===== src/rtl/t8086_bus_pkg.sv =====
// Shared encodings for the t8086 bus sequencer: FSM state codes, T2-T4 status
// codes and the physical address width.
package t8086_bus_pkg;

  localparam int ADDR_W = 20;

  typedef logic [2:0] bus_state_t;

  localparam logic [2:0] ST_IDLE = 3'd0;
  localparam logic [2:0] ST_T1   = 3'd1;
  localparam logic [2:0] ST_T2   = 3'd2;
  localparam logic [2:0] ST_T3   = 3'd3;
  localparam logic [2:0] ST_TW   = 3'd4;
  localparam logic [2:0] ST_T4   = 3'd5;
  localparam logic [2:0] ST_HOLD = 3'd6;

  localparam logic [1:0] EU_RD = 2'b00;
  localparam logic [1:0] EU_WR = 2'b01;
  localparam logic [1:0] PF    = 2'b10;

  function automatic logic [1:0] bus_code(input logic is_pf, input logic we);
    return is_pf ? PF : (we ? EU_WR : EU_RD);
  endfunction

endpackage


===== src/rtl/bus_req_arb.sv =====
// PF/EU request arbiter: EU wins unless PF has waited through EU_BURST_MAX
// completed EU accesses. Decision is combinational; only the burst count is held.
module bus_req_arb #(
  parameter int EU_BURST_MAX = 2
) (
  input  logic clk_i,
  input  logic rst_ni,
  input  logic arb_en_i,
  input  logic pf_req_i,
  input  logic eu_req_i,
  input  logic eu_done_i,
  output logic pf_win_o,
  output logic eu_win_o
);

  localparam int CW = $clog2(EU_BURST_MAX + 1);

  logic [CW-1:0] cnt_q, cnt_d, cnt_eff;

  // The access finishing this cycle already counts toward the decision made now.
  always_comb begin
    cnt_eff = cnt_q;
    if (!pf_req_i) begin
      cnt_eff = '0;
    end else if (eu_done_i && cnt_q != CW'(EU_BURST_MAX)) begin
      cnt_eff = cnt_q + 1'b1;
    end
  end

  assign pf_win_o = arb_en_i && pf_req_i && (!eu_req_i || cnt_eff == CW'(EU_BURST_MAX));
  assign eu_win_o = arb_en_i && eu_req_i && !pf_win_o;
  assign cnt_d    = pf_win_o ? '0 : cnt_eff;

  always_ff @(posedge clk_i or negedge rst_ni) begin
    if (!rst_ni) begin
      cnt_q <= '0;
    end else begin
      cnt_q <= cnt_d;
    end
  end

endmodule


===== src/rtl/bus_cycle_ctrl.sv =====
// t8086 bus sequencer: arbitrates PF/EU and runs T1..T4 cycles on the ad/as pads.
// Define T8086_HOLD_EN to add the hold/hlda bus-release handshake.
module bus_cycle_ctrl #(
  parameter int EU_BURST_MAX = 2,
  parameter int ADDR_W       = t8086_bus_pkg::ADDR_W
) (
  input  logic              clk,
  input  logic              rst,
  input  logic              pf_req,
  input  logic [ADDR_W-1:0] pf_addr,
  output logic              pf_gnt,
  output logic              pf_valid,
  output logic [15:0]       pf_data,
  input  logic              eu_req,
  input  logic              eu_we,
  input  logic              eu_byte,
  input  logic [ADDR_W-1:0] eu_addr,
  input  logic [15:0]       eu_wdata,
  output logic              eu_gnt,
  output logic              eu_done,
  output logic [15:0]       eu_rdata,
  input  logic [15:0]       ad_in,
  output logic [15:0]       ad_out,
  output logic              ad_oe,
  output logic [3:0]        as_out,
  output logic              as_oe,
  output logic              ale,
  output logic              rd_n,
  output logic              wr_n,
  output logic              bhe_n,
  input  logic              ready
`ifdef T8086_HOLD_EN
  ,
  input  logic              hold,
  output logic              hlda
`endif
);
  import t8086_bus_pkg::*;

  bus_state_t        state_q, state_d;
  logic [ADDR_W-1:0] addr_q, addr_d;
  logic [15:0]       wdata_q, wdata_d;
  logic [1:0]        code_q, code_d;
  logic              byte_q, byte_d;
  logic              split_q, split_d;
  logic              second_q, second_d;
  logic [15:0]       pf_data_q, pf_data_d;
  logic [15:0]       eu_rdata_q, eu_rdata_d;

  logic       hold_take, arb_en, win_pf, win_eu;
  logic       is_pf, is_wr, in_data, strobe;
  logic [7:0] lane;

`ifdef T8086_HOLD_EN
  assign hold_take = hold;
  assign hlda      = (state_q == ST_HOLD);
`else
  assign hold_take = 1'b0;
`endif

  // The second half of a split word continues without re-arbitration.
  assign arb_en = ((state_q == ST_IDLE) || (state_q == ST_T4 && !split_q)) && !hold_take;

  bus_req_arb #(.EU_BURST_MAX(EU_BURST_MAX)) u_arb (
    .clk_i     (clk),
    .rst_ni    (rst),
    .arb_en_i  (arb_en),
    .pf_req_i  (pf_req),
    .eu_req_i  (eu_req),
    .eu_done_i (eu_done),
    .pf_win_o  (win_pf),
    .eu_win_o  (win_eu)
  );

  assign lane = addr_q[0] ? ad_in[15:8] : ad_in[7:0];

  always_comb begin
    state_d    = state_q;
    addr_d     = addr_q;
    wdata_d    = wdata_q;
    code_d     = code_q;
    byte_d     = byte_q;
    split_d    = split_q;
    second_d   = second_q;
    pf_data_d  = pf_data_q;
    eu_rdata_d = eu_rdata_q;
    case (state_q)
      ST_IDLE, ST_T4: begin
        if (state_q == ST_T4 && split_q) begin
          state_d  = ST_T1;
          addr_d   = addr_q + 1'b1;
          wdata_d  = {8'h00, wdata_q[15:8]};
          split_d  = 1'b0;
          second_d = 1'b1;
`ifdef T8086_HOLD_EN
        end else if (hold_take) begin
          state_d = ST_HOLD;
`endif
        end else if (win_pf) begin
          state_d  = ST_T1;
          addr_d   = pf_addr;
          code_d   = bus_code(1'b1, 1'b0);
          byte_d   = 1'b0;
          split_d  = 1'b0;
          second_d = 1'b0;
        end else if (win_eu) begin
          state_d  = ST_T1;
          addr_d   = eu_addr;
          wdata_d  = eu_wdata;
          code_d   = bus_code(1'b0, eu_we);
          byte_d   = eu_byte || eu_addr[0];
          split_d  = !eu_byte && eu_addr[0];
          second_d = 1'b0;
        end else begin
          state_d = ST_IDLE;
        end
      end
      ST_T1: state_d = ST_T2;
      ST_T2: state_d = ST_T3;
      ST_T3, ST_TW: begin
        if (ready) begin
          state_d = ST_T4;
          if (code_q == PF) begin
            pf_data_d = ad_in;
          end else if (code_q == EU_RD) begin
            if (!byte_q)       eu_rdata_d = ad_in;
            else if (second_q) eu_rdata_d = {lane, eu_rdata_q[7:0]};
            else               eu_rdata_d = {8'h00, lane};
          end
        end else begin
          state_d = ST_TW;
        end
      end
`ifdef T8086_HOLD_EN
      ST_HOLD: if (!hold) state_d = ST_IDLE;
`endif
      default: state_d = ST_IDLE;
    endcase
  end

  always_ff @(posedge clk or negedge rst) begin
    if (!rst) begin
      state_q    <= ST_IDLE;
      addr_q     <= '0;
      wdata_q    <= '0;
      code_q     <= EU_RD;
      byte_q     <= 1'b0;
      split_q    <= 1'b0;
      second_q   <= 1'b0;
      pf_data_q  <= '0;
      eu_rdata_q <= '0;
    end else begin
      state_q    <= state_d;
      addr_q     <= addr_d;
      wdata_q    <= wdata_d;
      code_q     <= code_d;
      byte_q     <= byte_d;
      split_q    <= split_d;
      second_q   <= second_d;
      pf_data_q  <= pf_data_d;
      eu_rdata_q <= eu_rdata_d;
    end
  end

  // Pad outputs decode straight from state so an async reset drops strobes at once.
  assign is_pf   = (code_q == PF);
  assign is_wr   = (code_q == EU_WR);
  assign in_data = (state_q == ST_T2) || (state_q == ST_T3) || (state_q == ST_TW) || (state_q == ST_T4);
  assign strobe  = (state_q == ST_T2) || (state_q == ST_T3) || (state_q == ST_TW);

  assign ale      = (state_q == ST_T1);
  assign pf_gnt   = ale && is_pf;
  assign eu_gnt   = ale && !is_pf && !second_q;
  assign pf_valid = (state_q == ST_T4) && is_pf;
  assign eu_done  = (state_q == ST_T4) && !is_pf && !split_q;
  assign pf_data  = pf_data_q;
  assign eu_rdata = eu_rdata_q;

  assign ad_oe  = ale || (in_data && is_wr);
  assign ad_out = ale ? addr_q[15:0] :
                  (in_data && is_wr) ? (byte_q ? {wdata_q[7:0], wdata_q[7:0]} : wdata_q) :
                  16'h0000;
  assign as_out = ale ? addr_q[ADDR_W-1 -: 4] : (in_data ? {1'b0, 1'b1, code_q} : 4'h0);
  assign as_oe  = (state_q != ST_HOLD);
  assign rd_n   = !(strobe && !is_wr);
  assign wr_n   = !(strobe && is_wr);
  assign bhe_n  = !(ale && (!byte_q || addr_q[0]));

endmodule


===== config.mk =====
export PLATFORM = ihp-sg13g2
export DESIGN_NAME = bus_cycle_ctrl
export DESIGN_NICKNAME = d
export VERILOG_FILES = /design/src/rtl/t8086_bus_pkg.sv /design/src/rtl/bus_req_arb.sv /design/src/rtl/bus_cycle_ctrl.sv
export SDC_FILE = /design/constraint.sdc
export NUM_CORES = 1
export LEC_CHECK = 0
export BUFFER_PORTS_ARGS = -buffer_cell sg13g2_buf_2
export CAP_MARGIN = 20
export CORE_MARGIN = 25
export CORE_UTILIZATION = 54
export DETAILED_ROUTE_END_ITERATION = 6
export GPL_TIMING_DRIVEN = 0
export MAX_ROUTING_LAYER = Metal4
export PLACE_DENSITY = 0.82
export SLEW_MARGIN = 15
export SYNTH_ARGS = -nofsm -noshare
export SYNTH_HDL_FRONTEND = slang
export SYNTH_SLANG_ARGS = --single-unit

===== constraint.sdc =====
create_clock -name clk -period 1.5 [get_ports clk]
set_input_delay 0.15 -clock clk [delete_from_list [all_inputs] [get_ports clk]]
set_output_delay 0.15 -clock clk [all_outputs]
set_load 0.01 [all_outputs]

==> impl_results.md, run 1 <==
* Status: finished with violations
* Failing checks: max-fanout violations, negative setup slack
* Pre-CTS WS at -432 ps
* Min Clock Period, post-route at 1500 ps
* Worst Skew at 3.62 ps
* Setup violators final at 1
* Critical path cell sequence: buf_8, buf_16, nor2_2, and2_2, buf_8, buf_16, buf_2, and2_1, buf_2
* Delay-heaviest family, CP: buffers and inverters
* # IOs at ~140
* Sequential area share after synthesis at between 40% and 50%
* Core ar. at around 0.016 sq mm
* CTS root buf: buf_4
* Setup crit end kind: output port
* CP arrival at ~1400 ps
* Starting DRT DRC Count at about 500
* Sum Neg Setup Slack at -0.612 ps
* Critical path class: reg2out
* RSZ-0062 raised after global routing: yes
* CTS Buffer Depth at 2
* Fin crit share at 100%
* Synthesized Nets at ~630
* Final Hold Vio Count at 0
* Rel. slew slack at about 83%
* Worst-path clk slew at 40 ps
* Global-route wire length before repair at 36.9 mm
* Multi-input logic area at around 0.0042 sq mm
* Most frequent cells in the layout: 161 x buf_2, 75 x dfrbpq_1, 67 x buf_1
* Number of warning messages in the yosys log at 1
* Die Wd at approximately 180 um
* DRT Wirelength at ~26 mm
* Least-Margin Pin Slew at between 400 and 500 ps
* Global Route Usage Sum at 14.7%
* Layout cell share with drive strength beyond 1 at slightly above 30%
* Area Growth Syn to Fin at 37.7%
* Die area at around 0.031 sq mm
* Reg2reg path depth at 9
* Fillers at around 650
* Worst-Skew Late Latency at 340 ps
* Metal3 WL at approximately 11 mm
* Initial Util at a little under three fifths
* Post-DR wirelength/cell at ~32 um
* Max-fanout violation count at 1
* Well Taps at 0
* RR Startpoint: code_q[0]$_DFFE_PN0P_
* Max VDD drop at roughly 13 mV
* Seq cells post-synth at 78
* Routed Antenna Nets at 0
* Detailed placement HPWL at 19.2 mm
* Commonest non-fill, non-tap cell in the layout: buf_2
* PD cells at a little under 900 mW/mm^2
* Metal4 wire length at approximately 1.8 mm
* Nets at 898
* 1st-pass router iterations at 5
* Fmax at 0.666 GHz
* Port Buffers at 140
* Hold EP: pf_data[12]$_DFFE_PN0P_
* # Max-Cap Violations at 0
* H-Tree Depth at 4
* Hold Path Stages at 2
* GPL Wtd Cong at 0.736
* Worst min-delay path startpoint: ad_in[12]
* Metal2 WL at 12.7 mm
* Die H at between 150 and 200 um
* Crit Path Max Fanout at 6
* Syn_area_per_cell at between 15 and 20 sq um
* Placement Rows at 33
* Flip-flop and latch area at approximately 0.0038 sq mm
* CP startpoint kind: register
* Total CTS buffers at 17
* Slowest cell on crit path: dfrbpq_2
* Final Max Tran Viols at 0
* Remaining global-route overflow at 0
* Synthesized cell area at around 0.0087 sq mm
* TritonCTS clock tree: done
* Via density at between 6 and 7
* Core Util, Final at between 70% and 80%
* CP bufs+invs at 6
* FF-to-FF setup slack at about 10 ps
* Vias in the first global route at between 4k and 5k
* Synth Instances at 554
* Largest net degree at the start of global routing at 17
* Final antenna diode count at 0
* Clk sink count at 78
* HP Class: in2reg
* Post-synth top flop: dfrbpq_1
* Crit path setup slack, layout at -0.612 ps
* Max incr delay on CP at 200 ps
* Worst r2r dst: addr_q[11]$_DFFE_PN0P_
* Worst EP required at about 1400 ps
* Vias at between 5k and 6k
* Total leakage power at ~0.35 uW
* Initial antenna violation count at 0
* # DRC at 0
* Post-synth cell types at 35
## worst register-to-register path, stage by stage, from the launching register on
cell and delay (ps):
dfrbpq_1 190, buf_8 90, nand2b_2 110, nand4_1 160, a221oi_1 180, buf_4 160
buf_16 90, buf_16 70, mux2_1 160, a221oi_1 140
## final cells by class
class | count | share of cell area (%)
Clock inverter | 2 | 0.0904
Buffer | 42 | 4.79
Sequential cell | 78 | 31.8
Inverter | 62 | 2.82
Timing Repair Buffer | 249 | 22.7
Multi-Input combinational cell | 369 | 34.5
Clock buffer | 17 | 3.25
## state kept, by name, indices dropped and copies added, names as in the netlist
| name | count |
|---|---|
| code_q | 2 |
| split_q | 1 |
| wdata_q | 16 |
| state_q | 3 |
| addr_q | 20 |
| pf_data | 16 |
| second_q | 1 |
| u_arb.cnt_q | 2 |
| byte_q | 1 |
| eu_rdata | 16 |
## what timing repair did
| action | CTS | global route |
|---|---|---|
| setup buffers | 19 | 28 |
| endpoints found under the setup margin | 89 | 72 |
| gates resized for setup | 56 | 55 |
| pin swaps | 7 | 15 |
| endpoints found under the hold margin | 16 | 7 |
| hold buffers | 16 | 7 |
## metal layers
layer / vias up / part of all wire [%] / GRT usage (%)
Metal1: 2517 / - / -
Metal2: 2428 / 49 / 26.8
Metal3: 301 / 44 / 16.6
Metal4: 0 / 6.8 / 0.0858
Metal5: - / 0 / -
## how the worst max path moves through the flow
stage	start	endpoint	slack, ps	depth (start not counted)
floorplan	state_q[0]$_DFF_PN0_	addr_q[11]$_DFFE_PN0P_	160	8
global placement	state_q[2]$_DFF_PN0_	addr_q[3]$_DFFE_PN0P_	-20	7
detailed placement	state_q[1]$_DFF_PN0_	addr_q[11]$_DFFE_PN0P_	-430	10
CTS	state_q[2]$_DFF_PN0_	ad_out[14]	-2	9
global route	state_q[2]$_DFF_PN0_	pf_gnt	-80	9
finish	state_q[2]$_DFF_PN0_	pf_gnt	-0.6	9
## synthesized netlist by cell type (4+ instances only)
master	instances	area [sq um]
and2_1	29	263
buf_8	5	118
nor2_1	33	240
buf_1	23	167
a21oi_1	27	245
nand2b_1	11	99.8
nand4_1	5	54.4
inv_1	62	337
dfrbpq_1	78	3820
and4_1	6	87.1
mux2_1	54	980
nor3_1	13	118
or2_1	7	63.5
o21ai_1	48	435
buf_2	11	99.8
nand2_1	39	283
nand3b_1	4	50.8
nor2b_1	6	54.4
a22oi_1	38	412
nand3_1	8	72.6
a221oi_1	19	276
buf_4	4	58.1
## cell families (layout without fill, tap and decap cells)
group,count (synthesis),after routing,synth area share [%]
compound gates,135,135,16.1
xor+xnor,4,4,0.664
buf+inv,107,372,9.96
flops,78,78,43.7
mux,54,54,11.2
simple gates,176,176,18.4
## metrics by stage
step | std cells | power (uW) | cell area (sq um) | hold WS, ps
3_5_place_dp | 734 | 8550 | 10300 | 278
6_report | 819 | 10800 | 12000 | 22.5
3_3_place_gp | 694 | 8310 | 10000 | 273
4_1_cts | 785 | 10300 | 11300 | 0.787
5_1_grt | 819 | 11300 | 12000 | 1.39
2_1_floorplan | 554 | 6960 | 8740 | 244
## power breakdown
group,total [uW],internal (uW),switching (uW)
Combinational,4740,2430,2300
Clock,1380,808,576
Sequential,4660,4170,492
Note: power is estimated with default switching activity, not from simulation.
==> inputs of run 2 (changes only) <==
- GPL_TIMING_DRIVEN: 0 -> 1
==> run 2 against run 1 <==
  * Clock-buffer cell count is the same
  * Register-to-register slack improved by 70 ps
  * Via count decreased by 4.7%
  * Combinational power is 16% lower
  * Largest cell class unchanged
  * Sequential power about the same
  * Total power is 7.1% lower
  * Flip-flop and latch count stayed put
  * Utilization down 5.3 points
  * Maximum frequency rose by 4.1%
  * The run ends with max-fanout violations unresolved
  * Cell count shrank 3.9%
  * Largest power group is now registers
==> impl_results.md, run 2 (synthesis results as in run 1) <==
* Status: finished with violations
* Failing checks: max-fanout violations
* Port Buffers at 140
* Placement Rows at 33
* Die Wd at ~180 um
* Commonest non-fill, non-tap cell in the layout: buf_2
* TritonCTS clock tree: done
* DRT Wirelength at 23.4 mm
* Clk sink count at between 70 and 80
* # IOs at approximately 140
* Least-Margin Pin Slew at around 370 ps
* HP Class: in2reg
* Remaining global-route overflow at 0
* Worst-Skew Late Latency at 330 ps
* Global Route Usage Sum at between 10% and 20%
* Max-fanout violation count at 1
* Well Taps at 0
* Crit path setup slack, layout at slightly below 60 ps
* CP arrival at ~1300 ps
* Min Clock Period, post-route at 1440 ps
* Area Growth Syn to Fin at 28.1%
* Critical path class: reg2out
* Crit Path Max Fanout at 8
* RSZ-0062 raised after global routing: yes
* Final Hold Vio Count at 0
* Vias in the first global route at between 4k and 5k
* Largest net degree at the start of global routing at 17
* Worst EP required at between 1000 and 1500 ps
* Rel. slew slack at 85.2%
* Die H at 177 um
* GPL Wtd Cong at ~0.75
* Most frequent cells in the layout: 156 x buf_2, 76 x dfrbpq_1, 67 x buf_1
* Total CTS buffers at 17
* CP startpoint kind: register
* Nets at roughly 870
* Final Max Tran Viols at 0
* PD cells at ~890 mW/mm^2
* Global-route wire length before repair at ~35 mm
* Routed Antenna Nets at 0
* Fmax at slightly below 0.7 GHz
* Setup violators final at 0
* Setup crit end kind: output port
* Via density at roughly 6.4
* Initial antenna violation count at 0
* # DRC at 0
* Sum Neg Setup Slack at 0 ps
* CTS Buffer Depth at 2
* Layout cell share with drive strength beyond 1 at between 20% and 30%
* Post-DR wirelength/cell at 29.7 um
* Max reg flops at 20
* Die area at around 0.031 sq mm
* Worst-path clk slew at around 40 ps
* # Max-Cap Violations at 0
* CTS root buf: buf_4
* Final antenna diode count at 0
* Worst Skew at approximately 6.5 ps
* Starting DRT DRC Count at just over 400
* Detailed placement HPWL at 18.7 mm
* Total leakage power at approximately 0.38 uW
* Max VDD drop at 35.6 mV
* H-Tree Depth at 4
* Fin crit share at between 90% and 100%
* Initial Util at a little under three fifths
* Pre-CTS WS at 46.8 ps
* Vias at ~5k
* 1st-pass router iterations at 5
* Core ar. at ~0.016 sq mm
* Top reg by flops: addr_q
[run 2: repair_timing]
action,in CTS,in global routing
pin swaps,1,8
setup buffers,2,13
hold endpoints to repair,10,11
hold buffers,10,11
endpoints found under the setup margin,23,46
cloned,0,0
gates resized for setup,12,25
[run 2: path summary, 6_finish.rpt]
check                                          from                        to  slack (ps)  depth (start not counted)
setup / recovery               state_q[2]$_DFF_PN0_                 ad_out[9]          60                          6
hold / removal                           eu_addr[2]     addr_q[2]$_DFFE_PN0P_          20                          3
setup reg to reg               state_q[0]$_DFF_PN0_   wdata_q[12]$_DFFE_PN0P_          80                          9
hold reg to reg            eu_rdata[12]$_DFFE_PN0P_  eu_rdata[12]$_DFFE_PN0P_         290                          2
max in group asynchronous                       rst      state_q[0]$_DFF_PN0_         970                          3
min in group asynchronous                       rst   wdata_q[13]$_DFFE_PN0P_          40                          1
[run 2: layout make-up]
cell class | count | area (sq um)
clock inverter | 2 | 10.9
inverter | 62 | 339
timing repair buffer | 259 | 2540
multi-input combinational | 369 | 4090
fill | 705 | 4600
clock buffer | 17 | 392
sequential | 78 | 3820
[run 2: metal layers]
metal / vias to the layer above / GRT usage, % / part of all wire (%) / routed length (um)
Metal5: - / - / 0 / 0
Metal3: 237 / 15.3 / 45 / 10400
Metal2: 2317 / 24.2 / 48 / 11300
Metal4: 0 / 0.400 / 6.9 / 1610
Metal1: 2445 / - / - / -
[run 2: worst max-delay path, cell delays in order (launching register included)]
cell and delay (ps):
dfrbpq_2 230, nor2b_2 130, buf_2 110, o21ai_1 90, buf_4 120, o21ai_1 140, buf_2 130
[run 2: stage by stage]
step / util, % / hold slack [ps] / total power, uW / area, sq um / std cells
floorplan: - / 244 / 6960 / 8740 / 554
global placement: 64.3 / 272 / 8220 / 10200 / 732
detailed placement: 64.3 / 284 / 8390 / 10200 / 732
CTS: 68.3 / 1.20 / 9850 / 10800 / 763
global route: 70.9 / 2.43 / 10600 / 11200 / 787
finish: 70.9 / 18.7 / 10000 / 11200 / 787
[run 2: report_power, final]
group	internal (uW)	switching, uW
clock	807	559
combinational	1930	2040
sequential	4170	510
total	6900	3110
==> inputs of run 3 (changes only) <==
- CORE_MARGIN: 25 -> 20
==> run 3 against run 2 <==
  * The flow finishes with violations (max-fanout violations, negative setup slack)
  * First-iteration DRC count is 16% lower
  * Hold slack worse by 11 ps
  * Critical path depth is 1 higher
  * Die area is 11% lower
  * Global-route usage is 1.1 points higher
  * Critical path type is now reg2reg
  * Register-to-register slack worse by 140 ps
==> impl_results.md, run 3 (synthesis results as in run 1) <==
* Commonest non-fill, non-tap cell in the layout: buf_2
* GPL Wtd Cong at approximately 0.73
* Die Wd at 167 um
* Max reg flops at 20
* Port Buffers at 140
* 1st-pass router iterations at 5
* Max-fanout violation count at 1
* Final antenna diode count at 0
* Worst Skew at 5.33 ps
* Total leakage power at around 0.35 uW
* Die area at 0.0280 sq mm
* # Max-Cap Violations at 0
* Placement Rows at 32
* Failing checks: max-fanout violations, negative setup slack
* Final Hold Vio Count at 0
* Final Max Tran Viols at 0
* Total CTS buffers at 17
* RSZ-0062 raised after global routing: yes
* Via density at 6.41
* Worst-Skew Late Latency at between 300 and 400 ps
* CP startpoint kind: register
* Fin crit share at 104%
* Global-route wire length before repair at between 30 and 40 mm
* Sum Neg Setup Slack at -283 ps
* Clk sink count at 78
* CTS root buf: buf_4
* Multi-input logic area at between 0.004 and 0.005 sq mm
* Detailed placement HPWL at about 17 mm
* Vias at between 5k and 6k
* HP Class: in2reg
* Well Taps at 0
* Remaining global-route overflow at 0
* Least-Margin Pin Slew at between 300 and 400 ps
* Nets at about 860
* Largest net degree at the start of global routing at 17
* Routed Antenna Nets at 0
* Post-DR wirelength/cell at between 20 and 30 um
* Flip-flop and latch area at between 0.003 and 0.004 sq mm
* Core Util, Final at just over 70%
* Area Growth Syn to Fin at 27.3%
* DRT Wirelength at ~22 mm
* Critical path class: reg2reg
* # IOs at approximately 140
* Global Route Usage Sum at between 10% and 20%
* Core ar. at around 0.015 sq mm
* Min Clock Period, post-route at about 1600 ps
* Most frequent cells in the layout: 157 x buf_2, 73 x dfrbpq_1, 65 x buf_1
* TritonCTS clock tree: done
* Die H at around 170 um
* Initial antenna violation count at 0
* Status: finished with violations
* Layout cell share with drive strength beyond 1 at between 20% and 30%
* # DRC at 0
* Final Total Pwr at a little under 10000 uW
* Top reg by flops: addr_q
* Fmax at about 0.64 GHz
* Crit Path Max Fanout at 8
* Setup violators final at 10
* Max VDD drop at about 19 mV
* Crit path setup slack, layout at -63.4 ps
* CTS Buffer Depth at 2
* Fillers at a little under 700
* Vias in the first global route at a little under 5k
* Worst EP required at roughly 1700 ps
* PD cells at 894 mW/mm^2
* Starting DRT DRC Count at 345
* CP arrival at around 1800 ps
* Setup crit end kind: register
* Worst-path clk slew at approximately 30 ps
* Initial Util at roughly 57%
* H-Tree Depth at 4
* Pre-CTS WS at -46.3 ps
* Rel. slew slack at between 80% and 90%
[run 3: changes by cell type in the layout (fill, tap and decap cells not counted)]
cell	before	now
a21oi_1	24	25
a21oi_2	3	2
buf_1	67	65
buf_2	156	157
buf_8	25	20
dfrbpq_1	76	73
dfrbpq_2	2	5
dlygate4sd3_1	21	24
nand2b_1	11	9
nand2b_2	1	3
nor2b_1	3	4
nor2b_2	5	4
nor3_1	12	13
nor3_2	2	1
[run 3: layout make-up]
| type | instances | area share [%] |
|---|---|---|
| Clock buffer | 17 | 3.52 |
| Sequential cell | 78 | 34.4 |
| Multi-Input combinational cell | 369 | 36.7 |
| Inverter | 62 | 3.05 |
| Timing Repair Buffer | 256 | 22.2 |
| Clock inverter | 2 | 0.0978 |
[run 3: path summary, 6_finish.rpt]
path                                               from                      end  slack, ps  cells after the start
worst max-delay path               state_q[2]$_DFF_PN0_    addr_q[7]$_DFFE_PN0P_        -60                      7
worst min-delay path                         eu_addr[2]    addr_q[2]$_DFFE_PN0P_          8                      3
worst max register to register     state_q[2]$_DFF_PN0_    addr_q[7]$_DFFE_PN0P_        -60                      7
worst min register to register  eu_rdata[8]$_DFFE_PN0P_  eu_rdata[8]$_DFFE_PN0P_        290                      2
max in group asynchronous                           rst  eu_rdata[2]$_DFFE_PN0P_        920                      3
min in group asynchronous                           rst  eu_rdata[5]$_DFFE_PN0P_         60                      1
[run 3: per-stage QoR]
step	std cells	area, sq um	hold WS, ps
after floorplan	554	8740	244
after global placement	729	10100	275
after detailed placement	729	10100	278
after CTS	768	10800	0.330
after global routing	784	11100	2.11
final	784	11100	7.94
[run 3: metal layers]
layer | part of all wire, % | wire, um | global-route usage [%] | up-vias
Metal1 | - | - | - | 2441
Metal2 | 51 | 11300 | 27.0 | 2359
Metal3 | 44 | 9690 | 16.2 | 228
Metal4 | 5.6 | 1250 | 0.208 | 0
Metal5 | 0 | 0 | - | -
[run 3: what timing repair did]
item	CTS	global route
hold buffers	16	8
setup endpoints to repair	26	47
resized for setup	14	23
setup buffers	4	9
cloned	0	0
pin swaps	2	7
endpoints found under the hold margin	16	8
[run 3: report_power, final]
part           internal [uW]  switching [uW]  total [uW]
registers               4170             533        4710
clock network            808             556        1360
logic                   1890            1990        3870
total                   6870            3070        9940
[run 3: worst max-delay path, cell delays in order, from the launching register on]
cell	delay, ps
dfrbpq_2	230
nor2b_2	140
nand4_1	200
a221oi_1	200
buf_2	130
buf_2	160
mux2_1	210
a221oi_1	150
